`config.mk`:
```
export PLATFORM = asap7
export DESIGN_NAME = sprite_renderer
export DESIGN_NICKNAME = d
export VERILOG_FILES = /design/src/rtl/sprite_renderer.sv
export SDC_FILE = /design/constraint.sdc
export NUM_CORES = 1
export LEC_CHECK = 0
export BUFFER_PORTS_ARGS = -buffer_cell BUFx2_ASAP7_75t_R
export CELL_PAD_IN_SITES_DETAIL_PLACEMENT = 1
export CELL_PAD_IN_SITES_GLOBAL_PLACEMENT = 1
export CORE_MARGIN = 2
export CORE_UTILIZATION = 46
export CORNER = BC
export CTS_BUF_LIST = BUFx8_ASAP7_75t_R
export DETAILED_ROUTE_END_ITERATION = 8
export PLACE_DENSITY_LB_ADDON = 0.15
export RECOVER_POWER = 100
export SLEW_MARGIN = 25
export SYNTH_ARGS = -nofsm -noshare
export SYNTH_HDL_FRONTEND = slang
export SYNTH_SLANG_ARGS = --single-unit
```
`constraint.sdc`:
```
# times in ps, capacitances in fF
create_clock -name clk_i -period 250 [get_ports clk_i]
set_input_delay 50 -clock clk_i [delete_from_list [all_inputs] [get_ports clk_i]]
set_output_delay 50 -clock clk_i [all_outputs]
set_load 0.5 [all_outputs]
```
`src/rtl/sprite_renderer.sv`:
```
// Sprite/separator renderer: snapshots sprite state each frame, hit-tests the VGA
// pixel stream in two stages and reports ball-vs-paddle overlap per frame.
package sprite_pkg;
   localparam int X_POS_W              = 10;
   localparam int Y_POS_W              = 10;
   localparam int H_RES                = 640;
   localparam int N_SPRITES            = 3;
   localparam int SEPARATOR_WIDTH      = 6;
   localparam int SEPARATOR_DOT_HEIGHT = 18;

   typedef struct packed {
      logic [X_POS_W-1:0] x_pos;
      logic [Y_POS_W-1:0] y_pos;
      logic [X_POS_W-1:0] right;
      logic [Y_POS_W-1:0] bottom;
   } sprite_t;
endpackage

module sprite_hit
   import sprite_pkg::*;
(
   input  sprite_t            spr,
   input  logic [X_POS_W-1:0] x,
   input  logic [Y_POS_W-1:0] y,
   output logic               hit
);
   // Half-open box; a degenerate box (right <= x_pos or bottom <= y_pos) never matches.
   assign hit = (x >= spr.x_pos) && (x < spr.right) && (y >= spr.y_pos) && (y < spr.bottom);
endmodule

module sprite_renderer
   import sprite_pkg::*;
#(
   parameter int                 N_SPR     = N_SPRITES,
   parameter int                 COLOR_W   = 12,
   parameter logic [COLOR_W-1:0] FG_COLOR  = 12'hFFF,
   parameter logic [COLOR_W-1:0] BG_COLOR  = 12'h000,
   parameter int                 SEP_WIDTH = SEPARATOR_WIDTH,
   parameter int                 SEP_DOT_H = SEPARATOR_DOT_HEIGHT
) (
   input  logic                 clk_i,
   input  logic                 rst_i,
   input  sprite_t [N_SPR-1:0]  sprites_i,
   input  logic                 frame_start_i,
   input  logic [X_POS_W-1:0]   x_i,
   input  logic [Y_POS_W-1:0]   y_i,
   input  logic                 visible_i,
   input  logic                 hsync_i,
   input  logic                 vsync_i,
   output logic [COLOR_W-1:0]   rgb_o,
   output logic                 hsync_o,
   output logic                 vsync_o,
   output logic [1:0]           collision_o,
   output logic                 collision_valid_o
);
   localparam int BALL  = 2;
   localparam int CNT_W = $clog2(SEP_DOT_H);
   localparam logic [X_POS_W-1:0] SEP_LO = X_POS_W'(H_RES/2 - SEP_WIDTH/2);
   localparam logic [X_POS_W-1:0] SEP_HI = X_POS_W'(H_RES/2 + SEP_WIDTH/2);

   sprite_t [N_SPR-1:0] shadow;
   logic    [N_SPR-1:0] hit0, hit1;
   logic                sep1, vis1, hs1, vs1;
   logic    [1:0]       acc, contrib;

   logic [Y_POS_W-1:0] prev_y;
   logic [CNT_W-1:0]   dot_cnt, dot_cnt_cur;
   logic               band_odd, band_odd_cur;

   for (genvar i = 0; i < N_SPR; i++) begin : g_hit
      sprite_hit u_hit (.spr(shadow[i]), .x(x_i), .y(y_i), .hit(hit0[i]));
   end

   // Row-band tracker: advances once per new row, restarts at y = 0.
   always_comb begin
      dot_cnt_cur  = dot_cnt;
      band_odd_cur = band_odd;
      if (y_i == '0) begin
         dot_cnt_cur  = '0;
         band_odd_cur = 1'b0;
      end else if (y_i != prev_y) begin
         if (dot_cnt == CNT_W'(SEP_DOT_H - 1)) begin
            dot_cnt_cur  = '0;
            band_odd_cur = ~band_odd;
         end else begin
            dot_cnt_cur = dot_cnt + 1'b1;
         end
      end
   end

   assign contrib = {vis1 & hit1[BALL] & hit1[1], vis1 & hit1[BALL] & hit1[0]};

   always_ff @(posedge clk_i) begin
      if (rst_i) begin
         shadow            <= '0;
         prev_y            <= '0;
         dot_cnt           <= '0;
         band_odd          <= 1'b0;
         hit1              <= '0;
         sep1              <= 1'b0;
         vis1              <= 1'b0;
         hs1               <= 1'b0;
         vs1               <= 1'b0;
         rgb_o             <= BG_COLOR;
         hsync_o           <= 1'b0;
         vsync_o           <= 1'b0;
         acc               <= '0;
         collision_o       <= '0;
         collision_valid_o <= 1'b0;
      end else begin
         if (frame_start_i) shadow <= sprites_i;
         prev_y   <= y_i;
         dot_cnt  <= dot_cnt_cur;
         band_odd <= band_odd_cur;

         hit1 <= hit0;
         sep1 <= (x_i >= SEP_LO) && (x_i < SEP_HI) && !band_odd_cur;
         vis1 <= visible_i;
         hs1  <= hsync_i;
         vs1  <= vsync_i;

         rgb_o   <= (vis1 && ((|hit1) || sep1)) ? FG_COLOR : BG_COLOR;
         hsync_o <= hs1;
         vsync_o <= vs1;

         // Stage-1 contributions present on the boundary cycle close out the old frame.
         if (frame_start_i) begin
            collision_o       <= acc | contrib;
            collision_valid_o <= 1'b1;
            acc               <= '0;
         end else begin
            acc               <= acc | contrib;
            collision_valid_o <= 1'b0;
         end
      end
   end
endmodule
```
`asap7_excerpts/config.mk`:
```
# Some lines of asap7/config.mk
# A value set with ?= is a default, which the design's own settings replace.
export DONT_USE_CELLS          = *x1p*_ASAP7* *xp*_ASAP7*
export DONT_USE_CELLS          += SDF* ICG*
export MIN_ROUTING_LAYER       ?= M2
export MIN_CLK_ROUTING_LAYER   ?= M4
export MAX_ROUTING_LAYER       ?= M7
```
`asap7_excerpts/tech.lef`:
```
# Some lines of asap7/lef/asap7_tech_1x_201209.lef
LAYER M2
  TYPE ROUTING ;
  DIRECTION HORIZONTAL ;
  WIDTH 0.018 ;
  PITCH 0.045 0.036 ;
END M2
LAYER M3
  TYPE ROUTING ;
  DIRECTION VERTICAL ;
  PITCH 0.036 ;
  WIDTH 0.018 ;
END M3
LAYER M4
  TYPE ROUTING ;
  DIRECTION HORIZONTAL ;
  PITCH 0.048 ;
  WIDTH 0.024 ;
END M4
LAYER M5
  TYPE ROUTING ;
  DIRECTION VERTICAL ;
  PITCH 0.048 ;
  WIDTH 0.024 ;
END M5
LAYER M6
  TYPE ROUTING ;
  DIRECTION HORIZONTAL ;
  PITCH 0.064 ;
  WIDTH 0.032 ;
END M6
LAYER M7
  TYPE ROUTING ;
  DIRECTION VERTICAL ;
  PITCH 0.064 ;
  WIDTH 0.032 ;
  TYPE ROUTING ;
  DIRECTION VERTICAL ;
END M7
# Some lines of asap7/lef/asap7sc7p5t_28_R_1x_220121a.lef
SITE asap7sc7p5t
  CLASS CORE ;
  SIZE 0.054 BY 0.270 ;
END asap7sc7p5t
```
`asap7_excerpts/setRC.tcl`:
```
# Some lines of asap7/setRC.tcl
# kohm/um and fF/um, for estimates until the routed wires are extracted.
set_layer_rc -layer M2 -resistance 4.62311E-02 -capacitance 1.84542E-01
set_layer_rc -layer M3 -resistance 3.63251E-02 -capacitance 1.53955E-01
set_layer_rc -layer M4 -resistance 2.03083E-02 -capacitance 1.89434E-01
set_layer_rc -layer M5 -resistance 1.93005E-02 -capacitance 1.71593E-01
set_layer_rc -layer M6 -resistance 1.18619E-02 -capacitance 1.76146E-01
set_layer_rc -layer M7 -resistance 1.25311E-02 -capacitance 1.47030E-01
set_wire_rc -signal -resistance 3.23151E-02 -capacitance 1.73323E-01
set_wire_rc -clock -resistance 5.13971E-02 -capacitance 1.44549E-01
```
`asap7_excerpts/cells.lib`:
```
/* Excerpt of the cell library that the flow read, with its values unchanged. It holds, for a
   selection of cell families, the type with the most total area after synthesis (run 1). Some cells
   of the worst setup path after layout (run 1) are included. Some of that path's arcs have their
   delay table, with only the index points near the path's slews and loads. Of an arc's conditions,
   only those that set its delay on the path are kept. Further tables are examples, with their first
   few index points only. Units and nominal conditions, the same in each file, are given once. Other
   cells, attributes and tables are omitted. */
/* asap7/lib/NLDM/asap7sc7p5t_AO_RVT_FF_nldm_211120.lib.gz */
library (asap7sc7p5t_AO_RVT_FF_nldm_211120) {
  delay_model : table_lookup;
  capacitive_load_unit (1,ff);
  leakage_power_unit : "1pW";
  time_unit : "1ps";
  voltage_unit : "1V";
  nom_temperature : 0;
  nom_voltage : 0.77;
  operating_conditions (PVT_0P77V_0C) {
    process : 1;
    temperature : 0;
    voltage : 0.77;
  }
  lu_table_template (delay_template_7x7_x1) {
    variable_1 : input_net_transition;
    variable_2 : total_output_net_capacitance;
  }
  cell (AO31x2_ASAP7_75t_R) {
    area : 0.23328;
    pin (Y) {
      direction : output;
      function : "(A1 * A2 * A3) + (B)";
      timing () {
        related_pin : "A3";
        timing_sense : positive_unate;
        timing_type : combinational;
        cell_rise (delay_template_7x7_x1) {
          index_1 ("10, 20");
          index_2 ("2.88, 5.76, 11.52, 23.04");
          values ( \
            "19.1624, 23.5453, 31.5063, 46.8694", \
            "20.3745, 24.7741, 32.7472, 48.108" \
          );
        }
      }
    }
    pin (A1) {
      direction : input;
      capacitance : 1.23661;
    }
    pin (A2) {
      direction : input;
      capacitance : 1.15767;
    }
    pin (A3) {
      direction : input;
      capacitance : 1.1476;
    }
    pin (B) {
      direction : input;
      capacitance : 0.995971;
    }
  }
}
/* asap7/lib/NLDM/asap7sc7p5t_OA_RVT_FF_nldm_211120.lib.gz */
library (asap7sc7p5t_OA_RVT_FF_nldm_211120) {
  cell (OA211x2_ASAP7_75t_R) {
    area : 0.11664;
    leakage_power () {
      value : 109.87;
    }
    pin (Y) {
      direction : output;
      function : "(A1 * B * C) + (A2 * B * C)";
    }
    pin (A1) {
      direction : input;
      capacitance : 0.541166;
    }
    pin (A2) {
      direction : input;
      capacitance : 0.570419;
    }
    pin (B) {
      direction : input;
      capacitance : 0.437017;
    }
    pin (C) {
      direction : input;
      capacitance : 0.447261;
    }
  }
}
/* asap7/lib/NLDM/asap7sc7p5t_SIMPLE_RVT_FF_nldm_211120.lib.gz */
library (asap7sc7p5t_SIMPLE_RVT_FF_nldm_250407) {
  lu_table_template (delay_template_7x7) {
    variable_1 : input_net_transition;
    variable_2 : total_output_net_capacitance;
  }
  cell (AND4x2_ASAP7_75t_R) {
    area : 0.11664;
    pin (Y) {
      direction : output;
      function : "(A * B * C * D)";
      timing () {
        related_pin : "C";
        timing_sense : positive_unate;
        timing_type : combinational;
        cell_rise (delay_template_7x7) {
          index_1 ("5, 10, 20");
          index_2 ("1.44, 2.88, 5.76");
          values ( \
            "25.9816, 29.2532, 34.5815", \
            "26.7633, 30.035, 35.3594", \
            "28.2123, 31.4812, 36.802" \
          );
        }
      }
    }
    pin (A) {
      direction : input;
      capacitance : 0.656848;
    }
    pin (B) {
      direction : input;
      capacitance : 0.613642;
    }
    pin (C) {
      direction : input;
      capacitance : 0.611367;
    }
    pin (D) {
      direction : input;
      capacitance : 0.629098;
    }
  }
  cell (NAND2x1_ASAP7_75t_R) {
    area : 0.08748;
    cell_leakage_power : 73.0228;
    leakage_power () {
      value : 73.0228;
    }
    pin (Y) {
      direction : output;
      function : "(!A) + (!B)";
    }
    pin (A) {
      direction : input;
      capacitance : 1.07898;
    }
    pin (B) {
      direction : input;
      capacitance : 1.08055;
    }
  }
  cell (XNOR2x1_ASAP7_75t_R) {
    area : 0.17496;
    pin (Y) {
      direction : output;
      function : "(A * B) + (!A * !B)";
      timing () {
        related_pin : "B";
        timing_sense : positive_unate;
        timing_type : combinational;
        when : "A";
        cell_rise (delay_template_7x7) {
          index_1 ("10, 20");
          index_2 ("0.72, 1.44, 2.88");
          values ( \
            "15.2475, 16.6891, 19.1478", \
            "16.9695, 18.4264, 20.9045" \
          );
        }
      }
    }
    pin (A) {
      direction : input;
      capacitance : 1.68122;
    }
    pin (B) {
      direction : input;
      capacitance : 1.69924;
    }
  }
  cell (XOR2x2_ASAP7_75t_R) {
    area : 0.16038;
    cell_leakage_power : 157.72;
    leakage_power () {
      value : 157.72;
    }
    pin (Y) {
      direction : output;
      function : "(A * !B) + (!A * B)";
    }
    pin (A) {
      direction : input;
      capacitance : 0.995826;
    }
    pin (B) {
      direction : input;
      capacitance : 1.08174;
    }
  }
}
/* asap7/lib/NLDM/asap7sc7p5t_SEQ_RVT_FF_nldm_220123.lib */
library (asap7sc7p5t_SEQ_RVT_FF_nldm_220123) {
  lu_table_template (delay_template_7x7) {
    variable_1 : input_net_transition;
    variable_2 : total_output_net_capacitance;
  }
  power_lut_template (passive_power_template_7x1) {
    variable_1 : input_transition_time;
  }
  cell (DFFHQNx1_ASAP7_75t_R) {
    area : 0.2916;
    leakage_power () {
      value : 150.698;
    }
    pin (QN) {
      direction : output;
      function : "IQN";
      timing () {
        related_pin : "CLK";
        timing_sense : non_unate;
        timing_type : rising_edge;
        cell_rise (delay_template_7x7) {
          index_1 ("10, 20");
          index_2 ("0.72, 1.44");
          values ( \
            "35.3278, 38.6193", \
            "37.8917, 41.225" \
          );
        }
      }
    }
    pin (CLK) {
      direction : input;
      capacitance : 0.52201;
      internal_power () {
        when : "(!D * !QN)";
        fall_power (passive_power_template_7x1) {
          index_1 ("5, 10");
          values ( \
            "0.729938, 0.724046" \
          );
        }
      }
    }
    pin (D) {
      direction : input;
      capacitance : 0.62135;
    }
    ff (IQN,IQNN) {
      clocked_on : "CLK";
      next_state : "!D";
    }
  }
}
```
### Use of the excerpt's cells after synthesis (run 1)

Instances and area
* DFFHQNx1: count 151, total area 44.032 µm²
* OA211x2: count 139, total area 16.213 µm²
* NAND2x1: count 125, total area 10.935 µm²
* XOR2x2: count 32, total area 5.132 µm²
* XNOR2x1: count 2, total area 0.350 µm²
* AO31x2: count 1, total area 0.233 µm²
* AND4x2: count 1, total area 0.117 µm²
* types not in the excerpt (32): count 343, total area 35.867 µm²
* all cells: count 794, total area 112.878 µm²

### Cell delays on the worst setup path of the routed design (run 1)

Extracted parasitics: loads include the wires, and delays are computed at the effective capacitance, not at the whole load.

* kind: reg2reg
* launch clock arrival: 48.6 ps

Arcs
* DFFHQNx1: timing arc CLK to QN, transitions rise to rise, wire delay to the input 0.0 ps, input transition 12.9 ps, load 1.03 fF, arc delay 37.4 ps, arrival at the output 86.1 ps
* XOR2x2: timing arc A to Y, transitions rise to rise, wire delay to the input 0.1 ps, input transition 14.4 ps, load 0.85 fF, arc delay 25.0 ps, arrival at the output 111.2 ps
* AND4x2: timing arc C to Y, transitions rise to rise, wire delay to the input 0.1 ps, input transition 7.2 ps, load 2.02 fF, arc delay 27.6 ps, arrival at the output 138.8 ps
* AO31x2: timing arc A3 to Y, transitions rise to rise, wire delay to the input 0.1 ps, input transition 13.7 ps, load 6.98 fF, arc delay 25.0 ps, arrival at the output 164.0 ps
* OR4x1: timing arc C to Y, transitions rise to rise, wire delay to the input 1.7 ps, input transition 27.4 ps, load 1.74 fF, arc delay 18.9 ps, arrival at the output 184.5 ps
* XNOR2x1: timing arc B to Y, transitions rise to rise, wire delay to the input 0.1 ps, input transition 13.4 ps, load 1.95 fF, arc delay 18.1 ps, arrival at the output 202.8 ps
* OA211x2: timing arc A2 to Y, transitions rise to rise, wire delay to the input 0.2 ps, input transition 19.3 ps, load 0.77 fF, arc delay 21.4 ps, arrival at the output 224.3 ps

* arrival: 224.4 ps
* data required time: 288.8 ps
* slack: 64.4 ps

==> results of run 1 <==
-- worst min-delay path by stage --
stage / from / endpoint / depth (start not counted)
after global placement: vs1 / vsync_o / 1
after global routing: visible_i / vis1 / 2
after CTS: hsync_i / hs1 / 2
final: hsync_i / hs1 / 2
after detailed placement: vs1 / vsync_o / 1
after floorplan: hs1 / hsync_o / 1
-- stage by stage --
step | total power (uW) | std cells | hold slack (ps)
after floorplan | 1394 | 794 | 32.79
after global placement | 1476 | 1017 | 33.59
after detailed placement | 1486 | 1017 | 33.39
after CTS | 2184 | 1049 | 11.85
after global routing | 2225 | 1049 | 10.58
final | 2170 | 1049 | 12.83
-- critical path, delay by kind of cell (launching register included) --
family	cells	cell delay [ps]
AO/OA/AOI/OAI	2	46
XOR/XNOR	2	43
flip-flops	1	37
AND/OR/NAND/NOR	2	47
-- metal layers --
metal,global-route usage,routed length [um],up-vias
M7,0,0,-
M6,0,0,0
M4,0.03429,232,104
M2,0.1775,1046,4423
M1,-,-,3116
M5,0.03388,165,0
M3,0.1555,1208,387
-- cell families after synthesis --
logic type               share of synthesized area
XOR/XNOR                                   0.06755
AO/OA/AOI/OAI                               0.2821
adder cells (fa/ha/maj)                    0.02557
AND/OR/NAND/NOR                             0.1700
buffers and inverters                      0.06471
flip-flops                                  0.3901
-- synth_stat cells, drive strengths merged, types with 5 or more instances --
| cell type | count | area (um2) |
|---|---|---|
| OR2 | 16 | 1.487 |
| INV | 24 | 1.050 |
| NAND2 | 125 | 10.94 |
| OR4 | 7 | 0.7290 |
| OA211 | 139 | 16.21 |
| OAI21 | 7 | 0.8165 |
| XOR2 | 36 | 5.832 |
| AO221 | 6 | 0.8748 |
| BUF | 80 | 6.255 |
| AOI211 | 9 | 1.575 |
| OR3 | 12 | 1.050 |
| MAJ | 22 | 2.887 |
| DFFHQN | 151 | 44.03 |
| NOR2 | 7 | 0.6124 |
| AND2 | 30 | 2.624 |
| OA22 | 10 | 1.458 |
| AO22 | 20 | 2.624 |
| AND4 | 12 | 1.239 |
| XNOR2 | 11 | 1.793 |
| AO21 | 15 | 1.312 |
| AOI21 | 5 | 0.5832 |
| OA222 | 10 | 1.750 |
| OA21 | 18 | 1.837 |
-- placed cells by master, fill, tap and decap left out, drive strengths merged --
cell    netlist  final
AOI21         5      5
OR2          16     16
AO221         6      6
OAI22         4      4
OR3          12     12
OR4           7      7
AND3          4      4
AOI22         4      4
BUF          80    207
OA211       139    139
INV          24     38
AO211         2      2
NAND2       125    125
OA222        10     10
NOR2          7      7
OAI21         7      7
AO32          2      2
XNOR2        11     11
AOI211        9      9
AO222         4      4
OA21         18     18
AO22         20     20
AO31          1      1
NOR3          1      1
MAJ          22     22
DFFHQN      151    151
XOR2         36     36
AO21         15     15
AND4         12     12
AND2         30     30
OA22         10     10
-- sequential cells by signal, indices dropped and copies added (netlist names) --
name and cells:
sep1 1, band_odd 1, hsync_o 1, vsync_o 1, collision_valid_o 1, collision_o 2, vs1 1, vis1 1
dot_cnt 5, hit1 3, rgb_o 1, prev_y 10, hs1 1, shadow 120, acc 2
-- report_power, final --
part	internal [uW]	switching, uW
sequential	969	61.0
clock	350	362
combinational	256	172
total	1570	595
-- area by class of cell --
| cell class | instances | area [um2] |
|---|---|---|
| fill | 1610 | 111.5 |
| clock inverter | 14 | 1.021 |
| inverter | 24 | 1.079 |
| tap | 114 | 3.324 |
| timing repair buffer | 189 | 14.51 |
| multi-input combinational | 539 | 61.54 |
| sequential | 151 | 44.03 |
| clock buffer | 18 | 3.149 |
==> impl_summary.md, run 1 <==
Global routing
The first-pass GRT wire length is between 4 and 5 mm. The via count of the first global-routing pass is ~7900. The global route total overflow is 0. The pin count of the biggest net entering global routing is 51. For this run, the total global-route usage over all layers was measured as 0.08182.

Setup path
The delay of the slowest cell on the worst path is around 37 ps. The capture point of the worst reg-to-reg path is sep1. The kind of end point of the critical path is a flop. The startpoint identified for the worst register-to-register timing path is prev_y[6]. STA puts the critical path data arrival time at 224 ps.

For the worst setup path, the data required time is about 290 ps. The signal on the critical path passes through XOR2x2 -> AND4x2 -> AO31x2 -> OR4x1 -> XNOR2x1 -> OA211x2. The nature of the critical path startpoint is a flop.

The start point of the critical path is prev_y[6]. The critical path start-end classification is flop to flop. Following the worst setup path forward leads to its endpoint at sep1. In this run the worst path has a maximum fanout of 7. The number of cells on the worst reg-to-reg path is 6. The worst reg-to-reg setup slack is between 60 and 70 ps.

The cell at the slowest stage of the critical path is DFFHQNx1.

Routing
The routed length per instance is 2.529 um. The first detailed-routing pass ran for 4 iterations. For this run, design rule violations remaining after detail routing come to 0. The per-cell via count in the routed design is 7.655.

For this block, the via count after detailed routing is between 8000 and 9000. The detailed router finished its first iteration with 148 violations. The detail route stage leaves a number of antenna-violating nets equal to 0. The final layout contains routed wiring with a total length of ~2.7 mm.

Min path
The path class of the tightest hold or removal check is primary input to flop.

Placement
The standard cell area after detailed placement is about 120 um2. The final weighted congestion in routability-driven placement is 0.5553. Port buffering added about 160 buffers. The half-perimeter wire length of the detailed placement result is just over 2 mm.

Before CTS, the worst setup slack after placement is 23.45 ps.

Timing
The post-route fraction of the period consumed by the critical path is 0.7424. The final number of max-transition violations is 0. The number of endpoints with negative hold slack in the final report is 0. The final count of negative-setup-slack endpoints is 0. Across the routed clock network, the largest skew measured is approximately 4.8 ps.

Once routing completed, OpenROAD measured the worst setup slack at 64.41 ps. In this run the tightest slew margin relative to its limit is 0.6746. Setup repair after global routing left no endpoint under its margin. After layout, the minimum clock period comes to 185.6 ps.

The setup TNS after final layout is 0 ps. Static timing analysis puts the maximum clock frequency at 5388 MHz. The actual transition at the worst max-transition pin is about 100 ps.

Synthesis
The dominant register cell in the synthesized netlist is DFFHQNx1. For this run, the number of Yosys warnings is 1. The synthesized area per cell is around 0.14 um2. The number of nets produced by synthesis is 940. The count of state elements after synthesis is about 150. The share of the Yosys chip area taken by registers is 0.3901. In the synthesized netlist, the number of instances is 794. In this run, distinct cell masters in the synthesized netlist total 39. The proportion of register bits with asynchronous set or reset after synthesis is 0. The post-synthesis instance area is roughly 110 um2.

Floorplan
The starting density of the core is 0.4700. The chip height is between 15 and 20 um. The region available for standard cell placement spans ~240 um2. The die outline width is roughly 20 um. The initialized floorplan defines between 50 and 60 standard-cell rows. During I/O placement, the number of pins put on the boundary was 163. The die footprint is 386.7 um2.

Clock tree
The number of clock buffers inserted by TritonCTS is 17. TritonCTS built the clock tree. The count of cells resized by post-cts repair is 0. The clock latency at the later pin of the worst-skew pair is 50 ps. After clock tree synthesis, the clock-pin slew on the worst setup and hold paths is 13 ps. The tree is rooted in a BUFx8. The number of buffers inserted for hold repair after clock tree synthesis is 0.

The buffer count from post-CTS setup fixing is 0. The clock sink count is between 150 and 200. The H-tree generated during clock tree synthesis spans 4 levels. The maximum clock insertion buffer count is 2.

Power and ir drop
Across the VDD grid, the largest voltage drop is 5.082 mV. Power spread over the standard cell area amounts to 16860 nW/um2. In this run the static leakage power is 0.08035 uW.

Cells and area
The total inserted antenna cells is 0. The net count of the finished layout is roughly 1100. After routing the design area is approximately 130 um2. The fraction of layout instances using a drive strength above 1 is 0.5519. Measured on the finished design, the core utilization comes to 0.5357. Compared with the post-synthesis result, the final layout area differs by 13.98%.

Run
The count of maximum capacitance violations is 0.

Outcome
The flow ran to the end, and the final reports show no timing, DRC or antenna violations.
Note: power is estimated with default switching activity, not from simulation.
==> run 2, diff against run 1 <==
- clock period: 250 -> 180 ps (I/O delays scaled with it)
==> run 2 against run 1 <==
Against the previous run: the run now ends with negative setup slack unresolved; non-clock buffer count up 86; global-route usage rose by 0.32 points; register-to-register slack lost 67 ps; core utilization up 3.3 points; critical path depth stayed put; largest power group unchanged.
==> impl_summary.md, run 2 (synthesis gave the netlist of run 1 again) <==
Cells and area
Leaving out fill and tap cells, the most frequent cell in the layout is BUFx2. The net count of the finished layout was 1154 (+8.1%). The number of filler cells placed in the layout came to 1640 (+1.9%). The area growth from synthesis to final layout is 21.00%. Leaving out fill and tap cells, the most frequent cells in the layout are 177 x BUFx2, 151 x DFFHQNx1, 139 x OA211x2, 125 x NAND2x1, 81 x BUFx3.

The largest register by flop count is shadow. The fraction of layout instances using a drive strength above 1 came to 0.5884 (+0.03654). The largest registers in the layout are shadow (120), prev_y (10), dot_cnt (5).

The flip-flop count of the largest register after layout is 120 (unchanged). The total inserted antenna cells is 0 (unchanged). The post-route standard cell area excluding fillers came to 136.6 um2 (+6.2%).

Routing
The final routed wirelength across all metal layers came to 2.782 mm (+4.9%). The antenna violation net count after detailed routing is 0 (unchanged). The post-detailed-route DRC marker count is 0 (unchanged).

The routed length per instance is 2.458 um (-2.8%). The per-cell via count in the routed design was 7.399 (-3.3%). The initial DRC count is 211 (+43%). The number of iterations in the first detailed-routing pass is 4 (unchanged). The total via count in the routed design came to 8376 (+4.3%).

Global routing
The via count of the first global-routing pass is 8267 (+4.1%). The total routing resource utilization after global routing came to 0.08503 (+0.003202). The first-pass GRT wire length is 4.257 mm (+3.3%).

The pin count of the biggest net entering global routing is 65 (+27%). The global route total overflow was 0 (unchanged).

Setup path
The peak fanout along the critical path is 5 (-2). The number of cells on the worst reg-to-reg path is 6 (unchanged). The data required time at the worst endpoint came to 219 ps (-70 ps).

Walking the worst path, the cells encountered are XOR2x2 -> AND4x1 -> AO31x2 -> OR4x1 -> XNOR2x1 -> OA211x2. The buffering stage count on the worst path with inverters included was 0 (unchanged). The startpoint of the most critical register-to-register path is prev_y[4]. The critical path start-end classification is flop to flop. On the critical path the largest part of the delay comes from compound AO/OA/AOI/OAI gates. The cell at the slowest stage of the critical path is DFFHQNx1. The endpoint identified for the worst register-to-register timing path is sep1. The worst reg-to-reg setup slack is -3 ps (-67 ps). The kind of end point of the critical path is a flop. The signal arrival time at the worst endpoint is 222 ps (-2 ps). The worst setup path is launched from a flop. The delay of the slowest cell on the worst path was 40 ps (+3 ps).

Floorplan
The die footprint came to 386.7 um2 (unchanged). The starting density of the core is 0.4700 (unchanged). The placeable core region is 240.2 um2 (unchanged). The chip height is 19.66 um (unchanged). The total I/O pin count came to 163 (unchanged). The number of core rows is 57 (unchanged). The die outline width is 19.66 um (unchanged).

Timing
The actual transition at the worst max-transition pin is 145.4 ps (+41.31 ps). The worst-case headroom to the max-slew limit came to 0.5455 (-0.1291). Setup repair after global routing could not meet its margin everywhere. The setup TNS after final layout came to -5.899 ps (-5.899 ps). The final worst clock skew came to 4.309 ps (-0.4891 ps). The clock period minus worst slack is 183.0 ps (-2.601 ps). The maximum achievable frequency is 5465 MHz (+1.4%).

The number of endpoints with negative hold slack in the final report is 0 (unchanged). The slack of the critical path is -2.993 ps (-67.40 ps). The final number of max-transition violations was 0 (unchanged). The worst hold-check slack was 5.240 ps (-7.591 ps).

The final count of negative-setup-slack endpoints was 2 (+2). The post-route fraction of the period consumed by the critical path came to 1.017 (+0.2743).

Clock tree
The number of clock buffers inserted by TritonCTS came to 17 (unchanged). The clock latency at the later pin of the worst-skew pair was 49 ps (about the same). The clock root buffer master is BUFx8. The register clock-pin slew on the reported worst setup and hold paths is 13 ps (about the same).

The clock tree from TritonCTS is built. The CTS H-tree depth is 4 (unchanged). The maximum clock insertion buffer count is 2 (unchanged). The clock sink count came to 151 (unchanged).

Placement
The standard cell area after detailed placement is 132.8 um2 (+6.4%). The half-perimeter wire length of the detailed placement result is 2.235 mm (+7.7%). The worst setup timing slack at the placement stage is -21.92 ps (-45.38 ps). The final weighted congestion in routability-driven placement is 0.5639 (+1.5%). The count of buffers inserted at the top-level ports is 162 (unchanged).

Power and ir drop
The total power density per cell area is 22690 nW/um2 (+35%). The peak supply drop is 7.973 mV (+57%). The total power consumption of the routed design is 3099 uW (+43%). The leakage power figure came to 0.08761 uW (+9.0%).

Outcome
The checks that failed: negative setup slack. The flow ran to the end, but the final reports show violations.

Min path
The hold path depth is 2 (unchanged). The type of the worst min-delay path is primary input to flop. The worst hold path begins at frame_start_i.

The path with the worst hold slack has its endpoint at collision_o[1].

Run
The count of maximum capacitance violations is 0 (unchanged).
-- run 2: what timing repair did --
item | in CTS | in global routing
resized for setup | 1 | 0
setup buffers | 1 | 2
pin swaps | 1 | 13
hold endpoints to repair | 3 | 0
hold buffers | 3 | 0
setup endpoints to repair | 2 | 5
-- run 2: power by group --
part | internal, uW | total, uW | switching [uW]
sequential | 1350 | 1420 | 76.9
clock | 523 | 1000 | 477
combinational | 414 | 676 | 262
total | 2280 | 3100 | 816
-- run 2: worst max path at each step --
stage	startpoint	to	slack [ps]	cells after the start
2_1_floorplan	y_i[9]	sep1	-3	7
4_1_cts	prev_y[2]	sep1	-3	6
3_3_place_gp	y_i[6]	hit1[1]	-20	7
3_5_place_dp	y_i[6]	hit1[2]	-22	8
5_1_grt	prev_y[2]	dot_cnt[4]	-8	7
6_report	prev_y[4]	sep1	-3	6
-- run 2: cell type report --
class	instances	area [um2]	area share
flip-flops and latches	151	44.03	0.3224
clock buffers	20	3.499	0.02562
clock inverters	9	0.6561	0.004804
well taps	114	3.324	0.02434
repair buffers	275	22.47	0.1645
inverters	24	1.050	0.007686
multi-input cells	539	61.56	0.4507
-- run 2: stage by stage --
stage                     std cells  utilization
final                          1132       0.5687
after global routing           1132       0.5687
after CTS                      1130       0.5715
after detailed placement       1097       0.5527
after global placement         1097       0.5527
after floorplan                 794            -
-- run 2: metal layers --
layer / part of all wire / track usage / vias up / wire, um
M1: - / - / 3283 / -
M2: 0.39 / 0.1808 / 4585 / 1077
M3: 0.46 / 0.1623 / 401 / 1272
M4: 0.096 / 0.03930 / 107 / 267
M5: 0.059 / 0.03450 / 0 / 165
M6: 0 / 0 / 0 / 0
M7: 0 / 0 / - / 0
==> run 3, diff against run 2 <==
- CORE_ASPECT_RATIO: unset -> 1.75
==> run 3 against run 2 <==
Against the previous run: the run still ends with negative setup slack unresolved; critical path type unchanged; sequential share of layout area barely moved; largest power group unchanged; setup slack improved by 2.9 ps; critical endpoint is now dot_cnt[4]; fmax rose by 1.6%; combinational power fell by 0.6%; via count fell by 2.5%; non-clock buffer count fell by 10.
==> impl_summary.md, run 3 (synthesis gave the netlist of run 1 again) <==
Placement
The count of buffers inserted at the top-level ports is 162 (unchanged). The final weighted congestion in routability-driven placement came to 0.5458 (-3.2%). The worst setup timing slack at the placement stage is -22.07 ps (-0.1466 ps).

The half-perimeter wire length of the detailed placement result is 2.363 mm (+5.8%). The standard cell area after detailed placement is 132.5 um2 (-0.20%). The cell count after placement was 1124 (+2.5%).

Clock tree
The clock sink count is 151 (unchanged). The register clock-pin slew on the reported worst setup and hold paths is 13 ps (about the same). The number of clock buffers inserted by TritonCTS is 17 (unchanged). The CTS H-tree depth is 4 (unchanged). The maximum clock insertion buffer count is 2 (unchanged). The clock root buffer master is BUFx8. The clock latency at the later pin of the worst-skew pair came to 49 ps (about the same). The count of cells resized by post-cts repair is 0 (-1). TritonCTS built the clock tree.

Setup path
The signal arrival time at the worst endpoint came to 220 ps (-2 ps). The kind of cell adding the most delay to the critical path is compound AO/OA/AOI/OAI gates. The data required time at the worst endpoint was 220 ps (about the same).

The buffering stage count on the worst path with inverters included is 1 (+1). The peak fanout along the critical path is 5 (unchanged). The critical path start-end classification is flop to flop. The worst setup path is launched from a flop. The delay of the slowest cell on the worst path is 39 ps (about the same). Tracing the worst setup path back leads to its startpoint at prev_y[8].

The worst register-to-register path ends at dot_cnt[4]. The number of cells on the worst reg-to-reg path is 7 (+1). The worst reg-to-reg setup slack came to -0.1 ps (+3 ps). The worst setup path is captured at a flop. The startpoint identified for the worst register-to-register timing path is prev_y[8]. The slowest stage of the critical path is the DFFHQNx1 cell.

The critical path goes through XOR2x2 -> AND4x1 -> AO31x2 -> BUFx3 -> OAI21x1 -> AOI22x1 -> OA211x2.

Floorplan
The die footprint is 391.6 um2 (+1.3%). The die outline width is 15.84 um (-19%). The chip height was 24.72 um (+26%). The starting density of the core is 0.4673 (-0.002695). The placeable core region is 241.6 um2 (+0.58%). The total I/O pin count is 163 (unchanged). The number of core rows is 76 (+33%).

Timing
The worst-case headroom to the max-slew limit came to 0.5465 (+0.0009390). The slack of the critical path is -0.1241 ps (+2.869 ps). The actual transition at the worst max-transition pin is 145.1 ps (-0.3005 ps). The clock period minus worst slack came to 180.1 ps (-2.869 ps). The final worst clock skew is 3.936 ps (-0.3731 ps). The final number of max-transition violations is 0 (unchanged). The number of endpoints with negative hold slack in the final report is 0 (unchanged). The maximum achievable frequency is 5552 MHz (+1.6%). The final count of negative-setup-slack endpoints was 1 (-1). The post-route fraction of the period consumed by the critical path is 1.001 (-0.01594). Setup repair after global routing could not meet its margin everywhere.

Global routing
The global route total overflow was 0 (unchanged). The pin count of the biggest net entering global routing is 78 (+20%). The total routing resource utilization after global routing is 0.09011 (+0.005079). The via count of the first global-routing pass is 8338 (+0.86%). The first-pass GRT wire length is 4.418 mm (+3.8%).

Cells and area
The fraction of layout instances using a drive strength above 1 was 0.5851 (-0.003260). The number of standard cells in the layout, taps in and fillers out was 1162 (+2.7%). The largest register by flop count is shadow.

The net count of the finished layout is 1144 (-0.87%). The commonest non-fill, non-tap cell in the layout is BUFx2. The area growth from synthesis to final layout is 21.17%.

The total inserted antenna cells is 0 (unchanged). The flip-flop count of the largest register after layout is 120 (unchanged). The top cell types in the final layout, fill and taps aside, are 168 x BUFx2, 151 x DFFHQNx1, 139 x OA211x2, 125 x NAND2x1, 89 x BUFx3.

The post-route standard cell area excluding fillers is 136.8 um2 (+0.14%). The largest registers in the layout are shadow (120), prev_y (10), dot_cnt (5).

Routing
The final routed wirelength across all metal layers was 2.913 mm (+4.7%). The total via count in the routed design is 8168 (-2.5%). The post-detailed-route DRC marker count is 0 (unchanged). The routed length per instance was 2.507 um (+2.0%). The per-cell via count in the routed design is 7.029 (-5.0%). The wire length on M3 is 1.545 mm (+21%). The initial DRC count is 172 (-18%).

The antenna violation net count after detailed routing came to 0 (unchanged). The number of iterations in the first detailed-routing pass came to 3 (-1). The total length of routed M4 wires is 235 um (-12%). The M2 routed wirelength after detailed routing came to 953 um (-12%).

Power and ir drop
The total power density per cell area came to 22630 nW/um2 (-0.29%). The peak supply drop is 7.034 mV (-12%). The total power consumption of the routed design is 3095 uW (-0.15%). The leakage power figure was 0.08679 uW (-0.93%).

Outcome
The flow ran to the end, but the final reports show violations. The final reports fail on negative setup slack.

Run
The count of maximum capacitance violations is 0 (unchanged).

Min path
In this run the most critical hold path is launched from frame_start_i. The worst hold path belongs to the class primary input to flop. The hold path depth is 2 (unchanged). The terminating pin of the worst hold path is collision_o[1].
run 3: timing repair:
action | 4_1_cts | 5_1_grt
hold buffers | 3 | 0
setup endpoints to repair | 2 | 4
setup buffers | 3 | 1
pin swaps | 2 | 1
endpoints found under the hold margin | 3 | 0
run 3: worst max-delay path by stage:
| stage | endpoint | slack [ps] | cells after the start |
|---|---|---|---|
| finish | dot_cnt[4] | -0.1 | 7 |
| global route | band_odd | -5 | 7 |
| CTS | sep1 | 0.2 | 6 |
| detailed placement | hit1[2] | -22 | 8 |
| global placement | hit1[2] | -19 | 8 |
| floorplan | sep1 | -3 | 7 |
run 3: cell type report:
type | count | area, um2
Inverter | 24 | 1.064
Timing Repair Buffer | 265 | 21.49
Tap cell | 152 | 4.432
Clock buffer | 20 | 3.499
Sequential cell | 151 | 44.03
Clock inverter | 11 | 0.6998
Fill cell | 1682 | 104.8
Multi-Input combinational cell | 539 | 61.56
run 3: routing by layer:
metal,track usage,part of all wire,vias up
M2,0.1555,0.33,4469
M4,0.03829,0.081,110
M6,0,0,0
M1,-,-,3266
M5,0.04257,0.061,0
M7,0,0,-
M3,0.2004,0.53,323
run 3: through the flow:
stage / util / TNS, ps / hold WS, ps
finish: 0.5662 / -0.1241 / 5.095
global route: 0.5662 / -14.76 / 1.978
CTS: 0.5678 / 0 / 2.936
detailed placement: 0.5485 / -159.2 / 33.52
global placement: 0.5485 / -137.7 / 33.23
floorplan: - / -2.618 / 32.79
run 3: power breakdown:
group / switching, uW / leakage (uW) / total, uW / internal, uW
Combinational: 263 / 0.0591 / 672 / 409
Sequential: 78.1 / 0.0242 / 1420 / 1350
Clock: 476 / 0.00347 / 998 / 522
